**src/rtl/iir_sample_sequencer.sv**
```systemverilog
// iir_sample_sequencer
// Sample-rate sequencer for an IIR filter core. It does the following:
//   - divides clk_i down to the sample tick;
//   - latches the newest upstream sample;
//   - launches one core calculation per tick;
//   - captures the core result into a held output.
// Sticky flags report overrun (tick while busy), timeout (core never
// answered) and underrun (no fresh sample at launch).
//
// Optional build: define IIR_SEQ_STATS_EN to add done_cnt_o and max_lat_o.
//
// Ports:
//   clk_i, rst_n_i            system clock, async active-low reset
//   sample_i, sample_valid_i  upstream sample stream
//   filt_start_o, filt_data_o launch strobe and operand to the core
//   filt_data_i, filt_valid_i core result
//   data_o, data_valid_o      held filtered output and update pulse
//   clear_i                   clears the sticky flags (and stats)
//   overrun_o, timeout_o, underrun_o  sticky status flags
//
// state | meaning
// IDLE  | no calculation in flight; the next tick launches one
// BUSY  | calculation launched; waiting for filt_valid_i or watchdog expiry
module iir_sample_sequencer #(
  parameter int DW      = 16,
  parameter int DIV     = 1024,
  parameter int TIMEOUT = 1000
) (
  input  logic                 clk_i,
  input  logic                 rst_n_i,
  input  logic signed [DW-1:0] sample_i,
  input  logic                 sample_valid_i,
  output logic                 filt_start_o,
  output logic signed [DW-1:0] filt_data_o,
  input  logic signed [DW-1:0] filt_data_i,
  input  logic                 filt_valid_i,
  output logic signed [DW-1:0] data_o,
  output logic                 data_valid_o,
  input  logic                 clear_i,
  output logic                 overrun_o,
  output logic                 timeout_o,
  output logic                 underrun_o
`ifdef IIR_SEQ_STATS_EN
  ,
  output logic [31:0]            done_cnt_o,
  output logic [$clog2(DIV)-1:0] max_lat_o
`endif
);

  localparam int CW = $clog2(DIV);
  localparam int WW = $clog2(TIMEOUT + 1);
  localparam logic [CW-1:0] CNT_LAST = CW'(DIV - 1);
  localparam logic [WW-1:0] WD_LIMIT = WW'(TIMEOUT);

  localparam logic [0:0] S_IDLE = 1'b0;
  localparam logic [0:0] S_BUSY = 1'b1;

  logic [CW-1:0]        r_cnt;
  logic [WW-1:0]        r_wd;
  logic [0:0]           r_state;
  logic signed [DW-1:0] r_hold;
  logic                 r_fresh;
  logic                 r_start;
  logic signed [DW-1:0] r_fdata;
  logic signed [DW-1:0] r_data;
  logic                 r_dvalid;
  logic                 r_overrun;
  logic                 r_timeout;
  logic                 r_underrun;

  logic w_tick;
  logic w_busy;
  logic w_capture;
  logic w_launch;
  logic w_drop;
  logic w_timeout;
  logic w_underrun;

  assign w_tick     = (r_cnt == CNT_LAST);
  assign w_busy     = (r_state == S_BUSY);
  assign w_capture  = w_busy & filt_valid_i;
  // A result arriving on the tick frees the core in time for the next launch.
  assign w_launch   = w_tick & (~w_busy | filt_valid_i);
  assign w_drop     = w_busy & w_tick & ~filt_valid_i;
  // A result on the last allowed cycle still wins over the watchdog.
  assign w_timeout  = w_busy & ~filt_valid_i & (r_wd == WD_LIMIT);
  assign w_underrun = w_launch & ~r_fresh;

  always_ff @(posedge clk_i or negedge rst_n_i) begin
    if (!rst_n_i) begin
      r_cnt <= '0;
    end else if (w_tick) begin
      r_cnt <= '0;
    end else begin
      r_cnt <= r_cnt + 1'b1;
    end
  end

  always_ff @(posedge clk_i or negedge rst_n_i) begin
    if (!rst_n_i) begin
      r_state    <= S_IDLE;
      r_wd       <= '0;
      r_hold     <= '0;
      r_fresh    <= 1'b0;
      r_start    <= 1'b0;
      r_fdata    <= '0;
      r_data     <= '0;
      r_dvalid   <= 1'b0;
      r_overrun  <= 1'b0;
      r_timeout  <= 1'b0;
      r_underrun <= 1'b0;
    end else begin
      r_start  <= w_launch;
      r_dvalid <= w_capture;

      // Launch reads the old hold value; a coincident sample stays fresh.
      if (w_launch) r_fdata <= r_hold;
      if (w_capture) r_data <= filt_data_i;

      if (sample_valid_i) begin
        r_hold  <= sample_i;
        r_fresh <= 1'b1;
      end else if (w_launch) begin
        r_fresh <= 1'b0;
      end

      if (w_launch) begin
        r_state <= S_BUSY;
      end else if (w_capture || w_timeout) begin
        r_state <= S_IDLE;
      end

      if (w_launch) begin
        r_wd <= '0;
      end else if (w_busy && (r_wd != WD_LIMIT)) begin
        r_wd <= r_wd + 1'b1;
      end

      // Set beats clear when both happen in the same cycle.
      r_overrun  <= (r_overrun  & ~clear_i) | w_drop;
      r_timeout  <= (r_timeout  & ~clear_i) | w_timeout;
      r_underrun <= (r_underrun & ~clear_i) | w_underrun;
    end
  end

  assign filt_start_o = r_start;
  assign filt_data_o  = r_fdata;
  assign data_o       = r_data;
  assign data_valid_o = r_dvalid;
  assign overrun_o    = r_overrun;
  assign timeout_o    = r_timeout;
  assign underrun_o   = r_underrun;

`ifdef IIR_SEQ_STATS_EN
  logic [31:0]   r_done_cnt;
  logic [CW-1:0] r_max_lat;
  logic [CW-1:0] w_lat;

  // Watchdog reads 0 on the start cycle, so at capture it equals the latency.
  assign w_lat = CW'(r_wd);

  always_ff @(posedge clk_i or negedge rst_n_i) begin
    if (!rst_n_i) begin
      r_done_cnt <= '0;
      r_max_lat  <= '0;
    end else if (clear_i) begin
      r_done_cnt <= '0;
      r_max_lat  <= '0;
    end else if (w_capture) begin
      r_done_cnt <= r_done_cnt + 32'd1;
      if (w_lat > r_max_lat) r_max_lat <= w_lat;
    end
  end

  assign done_cnt_o = r_done_cnt;
  assign max_lat_o  = r_max_lat;
`endif

endmodule

```
**config.mk**
```make
export PLATFORM = asap7
export DESIGN_NAME = iir_sample_sequencer
export DESIGN_NICKNAME = d
export VERILOG_FILES = /design/src/rtl/iir_sample_sequencer.sv
export SDC_FILE = /design/constraint.sdc
export NUM_CORES = 1
export LEC_CHECK = 0
export BUFFER_PORTS_ARGS = -buffer_cell BUFx2_ASAP7_75t_R
export CORE_MARGIN = 1
export CORE_UTILIZATION = 57
export CORNER = BC
export CTS_BUF_LIST = BUFx2_ASAP7_75t_R BUFx4_ASAP7_75t_R BUFx8_ASAP7_75t_R
export DETAILED_ROUTE_END_ITERATION = 10
export GPL_ROUTABILITY_DRIVEN = 0
export PLACE_DENSITY = 0.89
export REMOVE_ABC_BUFFERS = 1
export SLEW_MARGIN = 5
export SYNTH_ARGS = -nofsm -noshare
export SYNTH_HDL_FRONTEND = slang
export SYNTH_SLANG_ARGS = --single-unit
```
**constraint.sdc**
```tcl
# times in ps, capacitances in fF
create_clock -name clk_i -period 295 [get_ports clk_i]
set_clock_uncertainty 15 [all_clocks]
set_input_delay 44.25 -clock clk_i [delete_from_list [all_inputs] [get_ports clk_i]]
set_output_delay 44.25 -clock clk_i [all_outputs]
set_load 0.5 [all_outputs]
```
==> out/results.ini, run 1 <==
[critical_path]
worst-endpoint-arrival_ps = 260
crit_path_start = r_cnt[0]
r2r_slack_ps = 52
cp_slowest_cell = OR5x2
cp_slowest_stage_delay_ps = 66
path_cells = OR5x1 > OR5x2 > AND2x2 > AOI21x1
worst-path-max-fanout = 24
r2r_cells = 4
cp-start-kind = flop
end_kind = flop
critPathCapture = filt_data_o[1]
r2r_start = r_cnt[0]
worst-setup-path-type = flop to flop
cp.required_ps = 311
r2r-end = filt_data_o[1]

[layout]
num_antenna_cells = 0
area_growth_pct = 28.66
regArea_sq_um = 28.43
fin_nets = 510
drive_gt1_share_pct = 35.01
multiInputGateArea_sq_um = 15.48
nFillCells = 384

[power_and_ir_drop]
leakage_uw = 0.02873
power.density_cell_area_nw_per_um2 = 10040
irDropWorstVdd_mv = 2.908

[logic_synthesis]
synthArstFlopShare_pct = 100.0
yosys-top-cells-count = DFFASRHQNx1 (75), INVx1 (45), AO21x1 (32)
yosysWarnings = 1
synth_cell_types = 21
syn_area_sq_um = 46.95
ys_top_cells_by_area = DFFASRHQNx1 (61%), AO21x1 (6.0%), NOR2x1 (5.8%)
synth_top_area_share_pct = 60.56
synth_most_common_cell = DFFASRHQNx1
avgSynthCellArea_sq_um = 0.1630
yosysSeqAreaShare_pct = 60.56
synthCells = 288
synth_top_area_cell = DFFASRHQNx1
synthFlopType = DFFASRHQNx1
ys_ff_latch = 75

[sta]
worst_slew_pin_slew_ps = 118.2
finalCriticalPeriod_ps = 243.5
fin_crit_sh_pct = 82.54
hold_viol = 0
rsz0062_at_grt = false
whs_ps = 3.980
tns_ps = 0
setup_slack_ps = 51.51
slew_headroom_pct = 63.07
setup_viol = 0
slew_viol_final = 0
fmax_mhz = 4107

[cts]
worstSkewPairLatency_ps = 46
cts_buffers = 9
cts-resized-gates = 0
root_buffer = BUFx2
cts.clk_slew.worst_paths_ps = 25
h-tree-depth = 3
clock-sinks = 75
cts_tree = built
clockBufferDepth = 2

[routing]
routed_wirelength_um = 846
m2_length_um = 296
drc = 0
vias_per_cell = 5.810
dr.pass1.iters = 3
drt-initial-drc-count = 85
via_count = 3155
drtAntennaViolNets = 0
m4_wirelength_um = 98
m3WireLength_um = 417
post_drt_wl_per_cell_um = 1.558

[floorplanning]
start_util_pct = 58.43
num_io_pins = 74
die_area_sq_um = 122.7
die_w_um = 11.08
row_count = 33
coreArea_sq_um = 80.35
die_h_um = 11.08

[worst_hold_path]
hold_path_class = input pin to flop

[grt]
grt_start_max_net_pins = 41
grt_usage_pct = 9.065
grt_pass1_vias = 3087
grt_overflow_total = 0
grt_pass1_wl_mm = 1.446

[job]
drv_cap = 0

[run_status]
status = completed

[placed_design]
dpl.hpwl_um = 593.2
preCtsSetupSlack_ps = 59.96
port_buffers = 73

[flip-flops by register name, indices dropped and copies added, names as in the netlist]
name,count
filt_data_o,16
data_valid_o,1
r_state,1
r_cnt,10
filt_start_o,1
r_wd,10
r_fresh,1
data_o,16
overrun_o,1
timeout_o,1
r_hold,16
underrun_o,1
[logic make-up after synthesis]
logic type	synth area share, %
XOR/XNOR	3.075
other	0.09317
flip-flops	60.56
AND/OR/NAND/NOR	15.87
buffers and inverters	6.366
AO/OA/AOI/OAI	14.04
[where the power goes]
group	internal, uW	switching [uW]
combinational	46.9	42.9
clock	67.5	122
sequential	310	16.6
[layout by cell type (no fill, tap or decap)]
cell type,netlist,final
XOR2x2,9,9
OR5x2,1,1
NOR2x2,1,1
OR4x1,4,4
OR3x1,7,7
AOI21x1,17,17
OAI21x1,10,10
NOR2x1,31,31
INVx1,45,45
BUFx6f,3,1
OA21x2,5,5
DFFASRHQNx1,75,75
BUFx2,8,121
AO21x1,32,32
OR2x2,2,2
AND3x1,5,5
BUFx8,0,1
AND2x2,23,23
INVx2,0,3
OR5x1,4,4
NAND2x1,4,4
AO22x1,1,1
TIEHIx1,1,75
[layer usage]
layer,share of wire (%),global-route usage (%)
M2,35,20.15
M3,49,17.97
M4,12,3.055
M5,4.1,3.618
M6,0,0
M7,0,0
[area by class of cell]
type | count | area share, %
sequential | 75 | 47.07
multi-input combinational | 156 | 25.63
timing repair buffer | 111 | 13.52
tie | 75 | 5.431
inverter | 45 | 3.259
tap | 66 | 3.186
clock buffer | 12 | 1.617
clock inverter | 3 | 0.2896
[how the worst min path moves through the flow]
| stage | start | end | slack (ps) | depth (start not counted) |
|---|---|---|---|---|
| after floorplan | rst_n_i | data_o[0] | 12 | 0 |
| after global placement | timeout_o | timeout_o | 23 | 1 |
| after detailed placement | timeout_o | timeout_o | 24 | 1 |
| after CTS | filt_valid_i | overrun_o | 0.9 | 3 |
| after global routing | sample_i[2] | r_hold[2] | 1 | 3 |
| final | sample_i[2] | r_hold[2] | 4 | 3 |
[repair_timing]
item                      CTS  global route
hold buffers               36             1
setup buffers               0             0
hold endpoints to repair   37             2
[critical path: cells and delay by family (launching register included)]
family | cells | cell delay, ps
compound gates | 1 | 9
flops | 1 | 58
simple gates | 3 | 141
[through the flow]
stage          cell area, sq um  cells  power [uW]  util [%]
6_report                  60.40    543       606.2     75.18
5_1_grt                   60.40    543       626.7     75.18
4_1_cts                   60.33    542       606.7     75.09
3_5_place_dp              56.56    491       413.4     70.39
3_3_place_gp              56.56    491       411.7     70.39
2_1_floorplan             49.16    351       375.9         -
Power figures use the tool's default switching activity.
==> inputs of run 2 (changes only) <==
==> constraint.sdc (replaced) <==
# times in ps, capacitances in fF
create_clock -name clk_i -period 250 [get_ports clk_i]
set_clock_uncertainty 15 [all_clocks]
set_input_delay 37.5 -clock clk_i [delete_from_list [all_inputs] [get_ports clk_i]]
set_output_delay 37.5 -clock clk_i [all_outputs]
set_load 0.5 [all_outputs]
==> run 2 against run 1 <==
Against the previous run:
- final area increased by 4.5%
- die area unchanged
- global-route usage up 0.22 points
- fmax rose by 2.2%
- combinational power is 30% higher
- non-clock buffer count up 36
- via count rose by 6.0%
- worst hold slack lost 2.1 ps
- largest power group unchanged
- highest routed layer unchanged
==> out/results.ini, run 2 (synthesized netlist as in run 1, its figures left out) <==
[sta]
whs_ps = 1.863  ; was 3.980 ps
fin_crit_sh_pct = 95.27  ; was 82.54%
setup_viol = 0  ; unchanged
rsz0062_at_grt = false  ; unchanged
fmax_mhz = 4199  ; was 4107 MHz
slew_viol_final = 0  ; unchanged
tns_ps = 0  ; unchanged
setup_slack_ps = 11.82  ; was 51.51 ps
worst_slew_pin_slew_ps = 116.5  ; was 118.2 ps
slew_headroom_pct = 63.58  ; was 63.07%
finalCriticalPeriod_ps = 238.2  ; was 243.5 ps
hold_viol = 0  ; unchanged

[critical_path]
path_cells = OR5x1 > OR5x2 > AND2x2 > AOI21x1  ; unchanged
cp.required_ps = 266  ; was 311 ps
path_delay_family = simple AND/OR/NAND/NOR gates  ; unchanged
worst-setup-path-type = flop to flop  ; unchanged
cp_slowest_cell = OR5x2  ; unchanged
cp_slowest_stage_delay_ps = 67  ; was 66 ps
end_kind = flop  ; unchanged
cp-start-kind = flop  ; unchanged
worst-path-max-fanout = 24  ; unchanged
worst-endpoint-arrival_ps = 255  ; was 260 ps
crit_buf_inv = 0  ; unchanged

[cts]
cts_tree = built  ; unchanged
clockBufferDepth = 2  ; unchanged
cts.clk_slew.worst_paths_ps = 23  ; was 25 ps
h-tree-depth = 3  ; unchanged
postCtsSetupBuffers = 0  ; unchanged
cts_buffers = 9  ; unchanged
root_buffer = BUFx2  ; unchanged
clock-sinks = 75  ; unchanged
worstSkewPairLatency_ps = 45  ; was 46 ps

[layout]
area_growth_pct = 34.47  ; was 28.66%
num_antenna_cells = 0  ; unchanged
fin_util_pct = 78.57  ; was 75.18%
final_common_cell = BUFx2  ; unchanged
drive_gt1_share_pct = 39.45  ; was 35.01%
fin_nets = 546  ; was 510
layout_common_cells = BUFx2 (150), DFFASRHQNx1 (75), TIEHIx1 (75), INVx1 (45), AO21x1 (32)  ; was BUFx2 (121), DFFASRHQNx1 (75), TIEHIx1 (75), INVx1 (45), AO21x1 (32)
nFillCells = 334  ; was 384

[routing]
m2_length_um = 298  ; was 296 um
m4_wirelength_um = 99  ; was 98 um
drc = 0  ; unchanged
dr.pass1.iters = 3  ; unchanged
via_count = 3344  ; was 3155
post_drt_wl_per_cell_um = 1.543  ; was 1.558 um
vias_per_cell = 5.785  ; was 5.810
drtAntennaViolNets = 0  ; unchanged
routed_wirelength_um = 892  ; was 846 um
m3WireLength_um = 460  ; was 417 um
drt-initial-drc-count = 96  ; was 85

[job]
drv_cap = 0  ; unchanged

[placed_design]
dpl.hpwl_um = 591.2  ; was 593.2 um
preCtsSetupSlack_ps = 18.68  ; was 59.96 ps
port_buffers = 73  ; unchanged

[run_status]
status = completed  ; unchanged

[floorplanning]
die_h_um = 11.08  ; unchanged
start_util_pct = 58.43  ; unchanged
coreArea_sq_um = 80.35  ; unchanged
die_area_sq_um = 122.7  ; unchanged
num_io_pins = 74  ; unchanged
row_count = 33  ; unchanged
die_w_um = 11.08  ; unchanged

[grt]
grt_usage_pct = 9.289  ; was 9.065%
grt_pass1_vias = 3290  ; was 3087
grt_pass1_wl_mm = 1.482  ; was 1.446 mm
grt_start_max_net_pins = 37  ; was 41
grt_overflow_total = 0  ; unchanged

[power_and_ir_drop]
leakage_uw = 0.03061  ; was 0.02873 uW
power_uw = 732.8  ; was 606.2 uW
power.density_cell_area_nw_per_um2 = 11610  ; was 10040 nW/um^2
irDropWorstVdd_mv = 3.357  ; was 2.908 mV

[worst_hold_path]
hold_path_class = input pin to flop  ; unchanged

run 2: final timing paths:
| check | startpoint | to | slack (ps) | cells after the start |
|---|---|---|---|---|
| worst max register to register | r_cnt[1] | filt_data_o[9] | 12 | 4 |
| max in group asynchronous | rst_n_i | data_o[8] | 192 | 3 |
| worst min-delay path | filt_data_i[3] | data_o[3] | 2 | 3 |
| worst max-delay path | r_cnt[1] | filt_data_o[9] | 12 | 4 |
| min in group asynchronous | rst_n_i | data_o[10] | 3 | 3 |
| worst min register to register | r_hold[13] | filt_data_o[13] | 22 | 1 |
run 2: metrics by stage:
stage | std cells | instance area, sq um
6_report | 578 | 63.13
5_1_grt | 578 | 63.13
4_1_cts | 573 | 62.77
3_5_place_dp | 496 | 56.99
3_3_place_gp | 496 | 56.99
2_1_floorplan | 351 | 49.16
run 2: report_power, final:
| group | leakage, uW | internal (uW) | switching (uW) | total (uW) |
|---|---|---|---|---|
| clock network | 0.000794 | 87.5 | 143 | 230 |
| logic | 0.0210 | 63.7 | 53.5 | 117 |
| registers | 0.00878 | 366 | 19.7 | 385 |
run 2: final cells by class:
class	count	area [sq um]	share of cell area, %
clock buffer	11	1.006	1.594
clock inverter	3	0.1750	0.2771
inverter	45	1.968	3.118
multi-input combinational	156	15.48	24.53
sequential	75	28.43	45.03
tap	66	1.925	3.048
tie	75	3.281	5.196
timing repair buffer	147	10.86	17.21
run 2: metal layers:
metal | track usage (%) | part of all wire (%) | up-vias
M1 | - | - | 1276
M2 | 19.86 | 33 | 1811
M3 | 19.35 | 52 | 220
M4 | 3.088 | 11 | 37
M5 | 3.345 | 3.8 | 0
M6 | 0 | 0 | 0
M7 | 0 | 0 | -
run 2: repair_timing:
| action | CTS | global route |
|---|---|---|
| hold endpoints to repair | 56 | 5 |
| gates resized for setup | 0 | 0 |
| hold buffers | 63 | 5 |
run 2: tightest hold or removal path: stages:
cell    delay [ps]
BUFx2           11
BUFx2           12
AO21x1          14
==> inputs of run 3 (changes only) <==
--- a/config.mk
+++ b/config.mk
@@ -6,8 +6,10 @@
 export NUM_CORES = 1
 export LEC_CHECK = 0
 export BUFFER_PORTS_ARGS = -buffer_cell BUFx2_ASAP7_75t_R
+export CELL_PAD_IN_SITES_DETAIL_PLACEMENT = 1
+export CELL_PAD_IN_SITES_GLOBAL_PLACEMENT = 1
 export CORE_MARGIN = 1
-export CORE_UTILIZATION = 57
+export CORE_UTILIZATION = 46
 export CORNER = BC
 export CTS_BUF_LIST = BUFx2_ASAP7_75t_R BUFx4_ASAP7_75t_R BUFx8_ASAP7_75t_R
 export DETAILED_ROUTE_END_ITERATION = 10
==> run 3 against run 2 <==
Against the previous run:
- total power is 3.0% higher
- core utilization down 15 points
- first-iteration DRC count shrank 35%
- critical path depth stayed put
- global-route usage decreased by 0.22 points
- highest routed layer unchanged
==> out/results.ini, run 3 (synthesized netlist as in run 1, its figures left out) <==
[cts]
worstSkewPairLatency_ps = 48  ; was 45 ps
cts_buffers = 9  ; unchanged
cts_tree = built  ; unchanged
cts.clk_slew.worst_paths_ps = 28  ; was 23 ps
postCtsSetupBuffers = 0  ; unchanged
h-tree-depth = 3  ; unchanged
cts-resized-gates = 0  ; unchanged
clockBufferDepth = 2  ; unchanged
root_buffer = BUFx2  ; unchanged
clock-sinks = 75  ; unchanged

[floorplanning]
die_w_um = 12.10  ; was 11.08 um
coreArea_sq_um = 100.3  ; was 80.35 sq um
num_io_pins = 74  ; unchanged
start_util_pct = 46.79  ; was 58.43%
die_area_sq_um = 146.5  ; was 122.7 sq um
row_count = 37  ; was 33
die_h_um = 12.10  ; was 11.08 um

[power_and_ir_drop]
p_sw_share_pct = 32.24  ; was 29.46%
irDropWorstVdd_mv = 3.491  ; was 3.357 mV
p_comb_share_pct = 15.9  ; was 16.0%
p_int_uw = 511.6  ; was 516.9 uW
p_switching_uw = 243.4  ; was 215.8 uW
leakage_uw = 0.03090  ; was 0.03061 uW
seq_power_share_pct = 51.1  ; was 52.6%
p_clk_share_pct = 32.9  ; was 31.4%
power.density_cell_area_nw_per_um2 = 11840  ; was 11610 nW/um^2
power_uw = 755.0  ; was 732.8 uW

[layout]
drive_gt1_share_pct = 39.92  ; was 39.45%
layout_common_cells = BUFx2 (153), DFFASRHQNx1 (75), TIEHIx1 (75), INVx1 (45), AO21x1 (32)  ; was BUFx2 (150), DFFASRHQNx1 (75), TIEHIx1 (75), INVx1 (45), AO21x1 (32)
fin_cells = 590  ; was 578
nFillCells = 779  ; was 334
regArea_sq_um = 28.43  ; unchanged
num_antenna_cells = 0  ; unchanged
final_common_cell = BUFx2  ; unchanged
multiInputGateArea_sq_um = 15.48  ; unchanged
area_growth_pct = 35.78  ; was 34.47%
fin_nets = 548  ; was 546

[routing]
drt-initial-drc-count = 62  ; was 96
vias_per_cell = 5.808  ; was 5.785
dr.pass1.iters = 4  ; was 3
m4_wirelength_um = 71  ; was 99 um
m2_length_um = 380  ; was 298 um
post_drt_wl_per_cell_um = 1.763  ; was 1.543 um
drtAntennaViolNets = 0  ; unchanged
routed_wirelength_mm = 1.040  ; was 892 um
m3WireLength_um = 551  ; was 460 um
drc = 0  ; unchanged
via_count = 3427  ; was 3344

[critical_path]
cp_slowest_stage_delay_ps = 67  ; about the same
worst-endpoint-arrival_ps = 259  ; was 255 ps
crit_cells = 4  ; unchanged
worst-path-max-fanout = 24  ; unchanged
cp_slowest_cell = OR5x2  ; unchanged
r2r_slack_ps = 10  ; was 12 ps
path_cells = OR5x1 > OR5x2 > AND2x2 > AOI21x1  ; unchanged
worst-setup-path-type = flop to flop  ; unchanged
r2r_cells = 4  ; unchanged
crit_buf_inv = 0  ; unchanged
cp-start-kind = flop  ; unchanged
path_delay_family = simple AND/OR/NAND/NOR gates  ; unchanged
cp.required_ps = 269  ; was 266 ps
end_kind = flop  ; unchanged

[sta]
rsz0062_at_grt = false  ; unchanged
tns_ps = 0  ; unchanged
setup_viol = 0  ; unchanged
slew_viol_final = 0  ; unchanged
finalCriticalPeriod_ps = 240.1  ; was 238.2 ps
slew_headroom_pct = 61.08  ; was 63.58%
fin_crit_sh_pct = 96.04  ; was 95.27%
fmax_mhz = 4165  ; was 4199 MHz
worst_slew_pin_slew_ps = 124.6  ; was 116.5 ps
hold_viol = 0  ; unchanged

[job]
drv_cap = 0  ; unchanged

[grt]
grt_overflow_total = 0  ; unchanged
grt_start_max_net_pins = 34  ; was 37
grt_usage_pct = 9.069  ; was 9.289%
grt_pass1_vias = 3472  ; was 3290
grt_pass1_wl_mm = 1.712  ; was 1.482 mm

[worst_hold_path]
hold_path_class = input pin to flop  ; unchanged
min_path_cells = 2  ; was 3

[placed_design]
port_buffers = 73  ; unchanged
placed_cells = 503  ; was 496
dpl.hpwl_um = 653.6  ; was 591.2 um

[run_status]
status = completed  ; unchanged

## run 3: changes by cell type in the layout (fill, tap and decap cells not counted)
| cell | delta |
|---|---|
| BUFx3 | -3 |
| BUFx2 | +3 |
| INVx5 | +1 |
| BUFx6f | +2 |
| BUFx8 | -1 |
| INVx4 | +2 |
| INVx2 | -2 |
| INVx3 | +2 |
## run 3: final timing paths
path | from | to
max | r_cnt[1] | filt_data_o[11]
min | sample_valid_i | r_hold[9]
max reg2reg | r_cnt[1] | filt_data_o[11]
min reg2reg | r_hold[6] | filt_data_o[6]
max in group asynchronous | rst_n_i | r_cnt[0]
min in group asynchronous | rst_n_i | filt_start_o
## run 3: per-stage QoR
| stage | instance area, sq um | hold slack (ps) | util (%) | setup WS, ps |
|---|---|---|---|---|
| floorplan | 49.16 | 5.597 | - | 30.61 |
| global placement | 57.26 | 23.09 | 57.06 | 22.50 |
| detailed placement | 57.26 | 23.87 | 57.06 | 17.14 |
| CTS | 63.67 | 1.008 | 63.46 | 13.90 |
| global route | 63.74 | 2.506 | 63.53 | 4.736 |
| finish | 63.74 | 5.659 | 63.53 | 9.894 |
## run 3: power groups by stage
stage          Sequential, uW  Clock (uW)  Combinational (uW)
5_1_grt                   388         266                 127
2_1_floorplan             394           0                49.5
3_3_place_gp              396           0                91.9
6_report                  386         249                 120
4_1_cts                   386         250                 118
3_5_place_dp              396           0                94.0
## run 3: area by class of cell
cell class	count	share of cell area [%]
inverter	45	3.088
clock buffer	10	1.304
tie	75	5.146
timing repair buffer	149	17.43
multi-input combinational	156	24.29
tap	74	3.385
sequential	75	44.60
clock inverter	6	0.7548
## run 3: per-layer routing
| metal | part of all wire, % | vias to the layer above | global-route usage (%) |
|---|---|---|---|
| M1 | - | 1282 | - |
| M2 | 37 | 1919 | 18.89 |
| M3 | 53 | 191 | 19.57 |
| M4 | 6.8 | 35 | 2.351 |
| M5 | 3.6 | 0 | 3.522 |
| M6 | 0 | 0 | 0 |
| M7 | 0 | - | 0 |
## run 3: worst register-to-register path, delay by kind of cell, from the launching register on
family / cells / stage delay (ps)
AND/OR/NAND/NOR: 3 / 148
flip-flops: 1 / 55
AO/OA/AOI/OAI: 1 / 9
## run 3: what timing repair did
item,in CTS,in global routing
hold buffers,70,1
hold endpoints to repair,66,5
endpoints found under the setup margin,0,0
